$ cat src/rtl/sine_width_gen.sv
// Phase accumulator + quarter-wave sine ROM producing PWM duty widths (0..PERIOD) per period tick.
// Optional macro SINE_WIDTH_AMP_EN adds an 8-bit amplitude scale with one extra registered stage.
module sine_width_gen #(
  parameter int PERIOD   = 1000,
  parameter int LUT_LOG2 = 6,
  parameter int PHASE_W  = 16
) (
  input  logic               clk,
  input  logic               rst_n,
  input  logic               en,
  input  logic               tick,
  input  logic [PHASE_W-1:0] phase_inc,
`ifdef SINE_WIDTH_AMP_EN
  input  logic [7:0]         amp,
`endif
  output logic [31:0]        width,
  output logic               width_valid
);
  localparam int N     = 1 << LUT_LOG2;
  localparam int MID   = PERIOD / 2;
  localparam int ROM_W = $clog2(MID + 1);
`ifdef SINE_WIDTH_AMP_EN
  localparam int STAGES = 4;
`else
  localparam int STAGES = 3;
`endif

  // Taylor series is plenty accurate on [0, pi/2] and keeps elaboration free of math-library calls.
  function automatic real sin_q(input real x);
    real term, sum;
    sum  = x;
    term = x;
    for (int i = 1; i < 12; i++) begin
      term = -term * x * x / (real'(2 * i) * real'(2 * i + 1));
      sum  = sum + term;
    end
    return sum;
  endfunction

  function automatic int lut_val(input int k);
    real a;
    a = real'(MID) * sin_q(3.14159265358979 / 2.0 * (real'(k) + 0.5) / real'(N));
    return $rtoi(a + 0.5);
  endfunction

  logic [ROM_W-1:0] lut [N];
  for (genvar k = 0; k < N; k++) begin : g_rom
    assign lut[k] = ROM_W'(lut_val(k));
  end

  logic                accept;
  logic [STAGES:1]     vld_q;
  wire  [STAGES:0]     vld_pipe = {vld_q, accept};
  logic [PHASE_W-1:0]  phase;
  logic [1:0]          quad_p1, quad_p2;
  logic [LUT_LOG2-1:0] idx_p1, addr_p1;
  logic [ROM_W-1:0]    rom_q;
  logic [1:0]          quad_last;
  logic [ROM_W-1:0]    off_last;
  logic                unused_phase_lsb;

  assign accept  = tick & en;
  assign quad_p1 = phase[PHASE_W-1 -: 2];
  assign idx_p1  = phase[PHASE_W-3 -: LUT_LOG2];
  // Quadrants 1 and 3 walk the quarter wave backwards.
  assign addr_p1 = quad_p1[0] ? ~idx_p1 : idx_p1;
  assign unused_phase_lsb = ^phase;

  always_ff @(posedge clk) begin
    if (!rst_n) begin
      vld_q <= '0;
      phase <= '0;
    end else begin
      vld_q <= vld_pipe[STAGES-1:0];
      if (accept) phase <= phase + phase_inc;
    end
  end

  always_ff @(posedge clk) begin
    if (!rst_n) begin
      rom_q   <= '0;
      quad_p2 <= '0;
    end else begin
      rom_q   <= lut[addr_p1];
      quad_p2 <= quad_p1;
    end
  end

`ifdef SINE_WIDTH_AMP_EN
  logic [7:0]       amp_p1, amp_p2;
  logic [1:0]       quad_p3;
  logic [ROM_W-1:0] off_p3;
  logic [ROM_W+7:0] prod;

  assign prod = {8'd0, rom_q} * {{ROM_W{1'b0}}, amp_p2};

  always_ff @(posedge clk) begin
    if (!rst_n) begin
      amp_p1  <= '0;
      amp_p2  <= '0;
      off_p3  <= '0;
      quad_p3 <= '0;
    end else begin
      if (accept) amp_p1 <= amp;
      amp_p2  <= amp_p1;
      off_p3  <= prod[ROM_W+7:8];
      quad_p3 <= quad_p2;
    end
  end

  assign off_last  = off_p3;
  assign quad_last = quad_p3;
`else
  assign off_last  = rom_q;
  assign quad_last = quad_p2;
`endif

  // Width only moves on a valid slot so it holds between updates.
  always_ff @(posedge clk) begin
    if (!rst_n) begin
      width       <= 32'(MID);
      width_valid <= 1'b0;
    end else begin
      width_valid <= vld_pipe[STAGES-1];
      if (vld_pipe[STAGES-1])
        width <= quad_last[1] ? 32'(MID) - 32'(off_last) : 32'(MID) + 32'(off_last);
    end
  end

endmodule

$ cat config.mk
export PLATFORM = asap7
export DESIGN_NAME = sine_width_gen
export DESIGN_NICKNAME = d
export VERILOG_FILES = /design/src/rtl/sine_width_gen.sv
export SDC_FILE = /design/constraint.sdc
export NUM_CORES = 1
export LEC_CHECK = 0
export ABC_AREA = 0
export BUFFER_PORTS_ARGS = -buffer_cell BUFx2_ASAP7_75t_R
export CAP_MARGIN = 15
export CORE_ASPECT_RATIO = 2
export CORE_MARGIN = 2
export CORE_UTILIZATION = 64
export CORNER = TC
export DETAILED_ROUTE_END_ITERATION = 10
export HOLD_SLACK_MARGIN = 2.0
export PLACE_DENSITY = 0.88
export SYNTH_ARGS = -nofsm -noshare
export SYNTH_HDL_FRONTEND = slang
export SYNTH_SLANG_ARGS = --single-unit
$ cat constraint.sdc
# times in ps, capacitances in fF
create_clock -name clk -period 960 [get_ports clk]
set_input_delay 288 -clock clk [delete_from_list [all_inputs] [get_ports clk]]
set_output_delay 288 -clock clk [all_outputs]
set_load 10 [all_outputs]
=== Word-level counts from Yosys, hierarchy flattened ===
Memories as Yosys holds them, arrays and structs flattened. A register that Yosys moved wholly into a read port is not among the register bits.
Index checks and enable logic that the tools add are counted.

* Register bits after elaboration: 53
* Bits in read-only memories: 576
* Bits of input ports: 20
* Output and inout bits: 33
* Memories kept: 1

* Bitwise operators: 3
* Reduce and logical (&&, ||, !) cells: 1
* Add/subtract/negate cells: 3
* Multiplexer cells: 2

{| class="wikitable"
|+ Memory list
! memory !! depth !! width !! read ports !! clocked after Yosys merged registers in !! write ports !! line !! source
|-
| (no name shown) || 64 || 9 || 1 || 1 || 0 || 84 || <nowiki>rom_q <= lut[addr_p1];</nowiki>
|}

{| class="wikitable"
|+ Operators by type and width
! kind !! count
|-
| 2-to-1 mux 32 bit || 1
|-
| adder 16 bit || 1
|-
| adder 9 x 9 -> 10 bit, first input constant || 1
|-
| subtractor 9 x 9 -> 10 bit, first input constant || 1
|-
| NOT 6 -> 7 bit || 1
|-
| 2-to-1 mux 6 bit || 1
|-
| NOT 6 bit || 1
|-
| bitwise AND 1 bit || 1
|-
| logical NOT 1 bit || 1
|}

=== Logic depth before layout (Yosys ltp) ===
Gate-level depths: netlist of the first run.

* Depth in word-level cells: 3
* Gate-level depth with buffers: 11
* Gate-level depth less buffers: 11

=== Worst setup path after synthesis of the first run ===
Ideal clock, no wire load.

* Path type: input port to flip-flop
* Start point: input phase_inc[0]
* End point: register phase[12]
* Data arrival time: 531.2 ps
* Buffers on the path: 0
* Setup time: 20.3 ps
* Path slack: 408.4 ps
* Stages on the path: 10
* Cells stage by stage: AND2x2 FAx1 INVx1 MAJx2 MAJx2 AOI21x1 OA21x2 XNOR2x2 OAI21x1 AND3x1

* Cells in the longest elaborated chain, start to end: 1

{| class="wikitable"
|+ RTL lines
! element !! line !! source
|-
| start: declaration || 12 || <nowiki>input logic [PHASE_W-1:0] phase_inc,</nowiki>
|-
| adder 16 bit || 75 || <nowiki>if (accept) phase <= phase + phase_inc;</nowiki>
|-
| end signal: assignment || 75 ||
|-
| end: declaration || 54 || <nowiki>logic [PHASE_W-1:0] phase;</nowiki>
|}

No other way between the ends.
A chain may end at the register's enable or synchronous reset.

=== Worst setup path in the final report of the first run ===
Same ends and word-level chain as after synthesis.

==> flow_summary.ini, run 1 <==
[placed_design]
hpwl_um = 888.1
gp_congestion = 0.5990
dp_slack_ps = 373.4
io_buffer_count = 52

[drt]
routed_via_density = 7.139
drtIter0Drc = 147
wl_per_cell_um = 1.900
drtAntennaViolNets = 0
dr_wl_m3_um = 622
drt-pass1-iter-count = 6
routed_wl_um = 1121
m2Wirelength_um = 371
wl_m4_um = 80
drc_errors = 0
num_vias = 4212

[sta]
fin_skew_ps = 3.548
tightestPinTransition_ps = 185.3
period_needed_ps = 525.8
max_freq_mhz = 1902
setup_viol = 0
rsz0062_at_grt = no
finalMaxSlewViolations = 0
setup_slack_ps = 434.2
finalHoldViolCount = 0
max-slew-margin-rel_pct = 42.11
period_share_pct = 54.77
setup_tns_ps = 0

[synth]
async_flop_share_pct = 0
syn_inst = 485
synth_warnings = 1
ys_ff_latch = 40
syn_avg_cell_area_um2 = 0.1129
netlist_top_cells_area = DFFHQNx1 (21%), XNOR2x2 (9.1%), AO21x1 (8.6%)
synth_fp_nets = 506
synth-main-ff-cell = DFFHQNx1
synth_top_area_cell = DFFHQNx1
synth_cell_types = 31
synth_seq_area_share_pct = 21.29
syn_area_um2 = 54.78
yosysTopAreaCellShare_pct = 21.29

[finish]
layout.nets = 517
antenna_cells = 0
drive_above_1_share_pct = 40.93
area_growth_pct = 7.639

[critical_path]
worstPathArrival_ps = 570
cp_max_fo = 4
crit_required_ps = 1004
worstSetupEndpointType = register
cp-start-kind = input port
criticalPathCategory = in2reg

[outcome]
outcome = complete, no violations

[pwr]
power_density_nw_per_um2 = 3889
p_leak_nw = 52.46
ir_worst_vdd_mv = 0.9756

[clocking]
clock_sinks = 40
postCtsSetupRepairBufs = 0
cts-root-buf = BUFx4
cts_tree = done
htree_levels = 2
path_clk_slew_ps = 22
cts_resized = 0
clock_latency_ps = 56
cts_buffers = 5
cts_hold_buf = 0
clockBufferDepth = 2

[floorplan]
core_um2 = 82.23
die_area_um2 = 180.1
row_count = 47
die_x_um = 10.54
ios = 53
die_height_um = 17.08
start_util_pct = 66.61

[global_routing]
grt_pass1_wl_um = 1795
grt_usage_pct = 7.450
grt_pass1_vias = 3985
overflow = 0
grt_max_degree = 39

[flow_run]
cap_violations = 0

[hold_path]
hp-class = reg2reg
==> placed cells by master (no fill, tap or decap), drive strengths merged, types with 22 or more instances in the layout <==
cell type | netlist | routed
BUF | 48 | 59
AO21 | 54 | 54
INV | 50 | 50
AND2 | 40 | 40
DFFHQN | 40 | 40
NAND2 | 32 | 32
AND3 | 31 | 31
XNOR2 | 31 | 31
OR3 | 22 | 22
OA21 | 22 | 22
==> power breakdown <==
group,internal [mW],switching [mW]
clock network,0.0241,0.0162
registers,0.0591,0.00974
logic,0.0637,0.0564
==> final cells by class <==
class | instances | area, um^2
Timing Repair Buffer | 52 | 3.791
Tap cell | 94 | 2.741
Fill cell | 478 | 23.27
Sequential cell | 40 | 11.66
Inverter | 50 | 2.231
Multi-Input combinational cell | 347 | 37.38
Clock buffer | 7 | 1.152
==> routing by layer <==
metal  track usage, %  vias to the layer above  part of all wire [%]
M6                  0                        0                     0
M1                  -                     1681                     -
M7                  0                        -                     0
M5              2.875                        0                   4.2
M4              1.590                       44                   7.1
M3              18.03                      234                    55
M2              12.99                     2253                    33
==> worst paths after layout <==
path | startpoint | endpoint | slack [ps] | cells past startpoint
setup / recovery | phase_inc[0] | phase[12] | 434 | 11
hold / removal | vld_q[1] | vld_q[2] | 50 | 1
setup reg to reg | phase[14] | off_last[0] | 567 | 8
hold reg to reg | vld_q[1] | vld_q[2] | 50 | 1
==> worst max-delay path, stage by stage <==
cell and delay [ps]:
BUFx2 20, AND2x2 23, FAx1 28, INVx1 18, MAJx2 31, MAJx2 32
AOI21x1 24, OA21x2 30, XNOR2x2 36, OAI21x1 12, AND3x1 27
==> stage by stage <==
stage	util, %	total power [mW]	cell area (um^2)	hold slack [ps]	std cells
after global routing	71.70	0.2357	58.96	51.76	590
after floorplan	-	0.1806	54.78	48.86	485
after global placement	70.30	0.1882	57.81	48.93	583
after detailed placement	70.30	0.1896	57.81	49.99	583
final	71.70	0.2293	58.96	49.70	590
after CTS	71.70	0.2285	58.96	49.92	590
==> registers in the layout, indices dropped and copies added, names as in the netlist <==
register	count
vld_q	2
width	11
width_valid	1
off_last	9
phase	16
quad_last	1
==> cell usage after synthesis, types with 7 or more instances <==
| library cell | number |
|---|---|
| AND3x1 | 31 |
| AO21x1 | 54 |
| BUFx2 | 48 |
| DFFHQNx1 | 40 |
| OR3x1 | 22 |
| INVx1 | 48 |
| OA211x2 | 20 |
| NAND2x1 | 32 |
| AND2x2 | 40 |
| XNOR2x2 | 31 |
| XOR2x2 | 12 |
| AO32x1 | 12 |
| OR2x2 | 7 |
| OAI21x1 | 10 |
| AOI21x1 | 11 |
| OA21x2 | 22 |
==> logic make-up (layout without fill, tap and decap cells) <==
group | count (synthesis) | after routing | share of synthesized area, %
and+or+nand+nor | 147 | 147 | 23.80
buffers and inverters | 98 | 109 | 10.46
xor gates and xnor gates | 43 | 43 | 12.59
AOI/OAI and AO/OA | 150 | 150 | 30.05
adders and majority gates | 7 | 7 | 1.810
DFF | 40 | 40 | 21.29
(Power assumes the default switching activity.)
==> inputs of run 2 (changes only) <==
- CORE_UTILIZATION: 64 -> 59
- PLACE_DENSITY: 0.88 -> 0.82
- clock period: 960 -> 500 ps (I/O delays scaled with it)
==> flow_summary.ini, run 2 (same netlist as run 1, synthesis figures left out) <==
[drt]
routed_via_density = 7.008
wl_per_cell_um = 1.858
drc_errors = 0
drt-pass1-iter-count = 4
num_vias = 4184
routed_wl_um = 1109
drtAntennaViolNets = 0
drtIter0Drc = 131

[sta]
max_freq_mhz = 2572
setup_viol = 0
rsz0062_at_grt = no
setup_slack_ps = 111.1
period_share_pct = 77.77
max-slew-margin-rel_pct = 51.27
setup_tns_ps = 0
finalHoldViolCount = 0
finalMaxSlewViolations = 0
tightestPinTransition_ps = 155.9
period_needed_ps = 388.9
fin_skew_ps = 3.788

[finish]
drive_above_1_share_pct = 41.28
area_growth_pct = 8.331
final_cell_area_um2 = 59.34
layout_common_cells = AO21x1 (54), BUFx2 (52), INVx1 (48)
layout.nets = 520
fin_cells = 597
top_register = phase
largest_register_ffs = 16
fill_cells = 501
utilization_pct = 66.45
final_common_cell = AO21x1
antenna_cells = 0

[clocking]
cts_tree = done
clock_sinks = 40
cts_resized = 0
cts-root-buf = BUFx4
htree_levels = 2
path_clk_slew_ps = 24
cts_buffers = 5
postCtsSetupRepairBufs = 0
clock_latency_ps = 56
clockBufferDepth = 2
cts_hold_buf = 0

[pwr]
p_leak_nw = 52.84
combPwrFrac_pct = 52.5
power_density_nw_per_um2 = 7425
seqPwrFrac_pct = 29.9
p_sw_share_pct = 35.84
pwr-share-clk_pct = 17.5
ir_worst_vdd_mv = 2.198
p_sw_mw = 0.1579
p_int_mw = 0.2826

[critical_path]
critPathMaxStageDelay_ps = 36
r2r_end = off_last[0]
cp_top_family = adder cells
cp_max_fo = 4
r2r-start = phase[14]
worstSetupEndpointType = register
r2r_cells = 8
cp-start-kind = input port
crit_required_ps = 543
crit_cells = 11
criticalPathCategory = in2reg
path_buf_inv = 2
slowest_stage = XNOR2x2
cp_cell_sequence = BUFx2 > AND2x2 > FAx1 > INVx1 > MAJx2 > MAJx2 > AOI21x1 > OA21x2 > XNOR2x2 > OAI21x1 > AND3x1
regToRegSetupSlack_ps = 122
worst_path_most_repeated_cell = MAJx2
worstPathArrival_ps = 432

[placed_design]
dp_slack_ps = 48.00
place_area_um2 = 58.19
gp_congestion = 0.5896
io_buffer_count = 52
hpwl_um = 885.1
placedCellCount = 590

[floorplan]
ios = 53
start_util_pct = 61.34
core_um2 = 89.30
die_area_um2 = 190.6
die_height_um = 17.63
die_x_um = 10.81
row_count = 49

[outcome]
outcome = complete, no violations

[global_routing]
grt_pass1_wl_um = 1770
grt_pass1_vias = 3974
overflow = 0
grt_usage_pct = 7.045
grt_max_degree = 23

[hold_path]
hp-start = vld_q[1]
whs_path_depth = 1
hp-class = reg2reg
hold_end = vld_q[2]

[flow_run]
cap_violations = 0
-- run 2: cell types whose count changed in the layout (fill, tap and decap cells not counted) --
cell | previous run | this run
BUFx3 | 0 | 3
-- run 2: per-layer routing --
metal  up-vias  wire, um  track usage [%]
M7           -         0                0
M6           0         0                0
M5           0        45            2.639
M4          40        84            1.348
M3         242       627            17.08
M2        2215       351            12.41
M1        1687         -                -
-- run 2: worst max-delay path by stage --
stage	to	from	slack, ps
after detailed placement	phase[12]	phase_inc[0]	48
after global routing	width[23]	width[30]	106
after CTS	phase[12]	phase_inc[0]	113
after global placement	phase[12]	phase_inc[0]	55
after floorplan	phase[12]	phase_inc[0]	86
final	phase[12]	phase_inc[0]	111
-- run 2: cell type report --
cell class	count	area [um^2]	area share [%]
clock buffers	7	1.152	1.941
inverters	50	2.231	3.759
flip-flops and latches	40	11.66	19.66
well taps	98	2.858	4.816
repair buffers	55	4.053	6.830
multi-input cells	347	37.38	63.00
-- run 2: power by group through the flow --
stage               sequential (mW)  clock (mW)  combinational [mW]
CTS                           0.132      0.0779               0.230
global placement              0.135           0               0.227
finish                        0.132      0.0773               0.231
detailed placement            0.136           0               0.229
floorplan                     0.128           0               0.218
global route                  0.133      0.0806               0.240
-- run 2: worst register-to-register path, stage by stage, from the launching register on --
cell and delay, ps:
DFFHQNx1 119, XNOR2x2 75, AND2x2 39, OR3x1 30
OA21x2 18, AO32x1 30, AO21x1 23, AO21x1 21
AND2x2 19
-- run 2: metrics by stage --
stage | hold slack [ps] | power (mW)
final | 47.03 | 0.4406
after global routing | 49.46 | 0.4536
after CTS | 46.99 | 0.4394
after detailed placement | 49.32 | 0.3649
after global placement | 49.50 | 0.3624
after floorplan | 48.86 | 0.3467
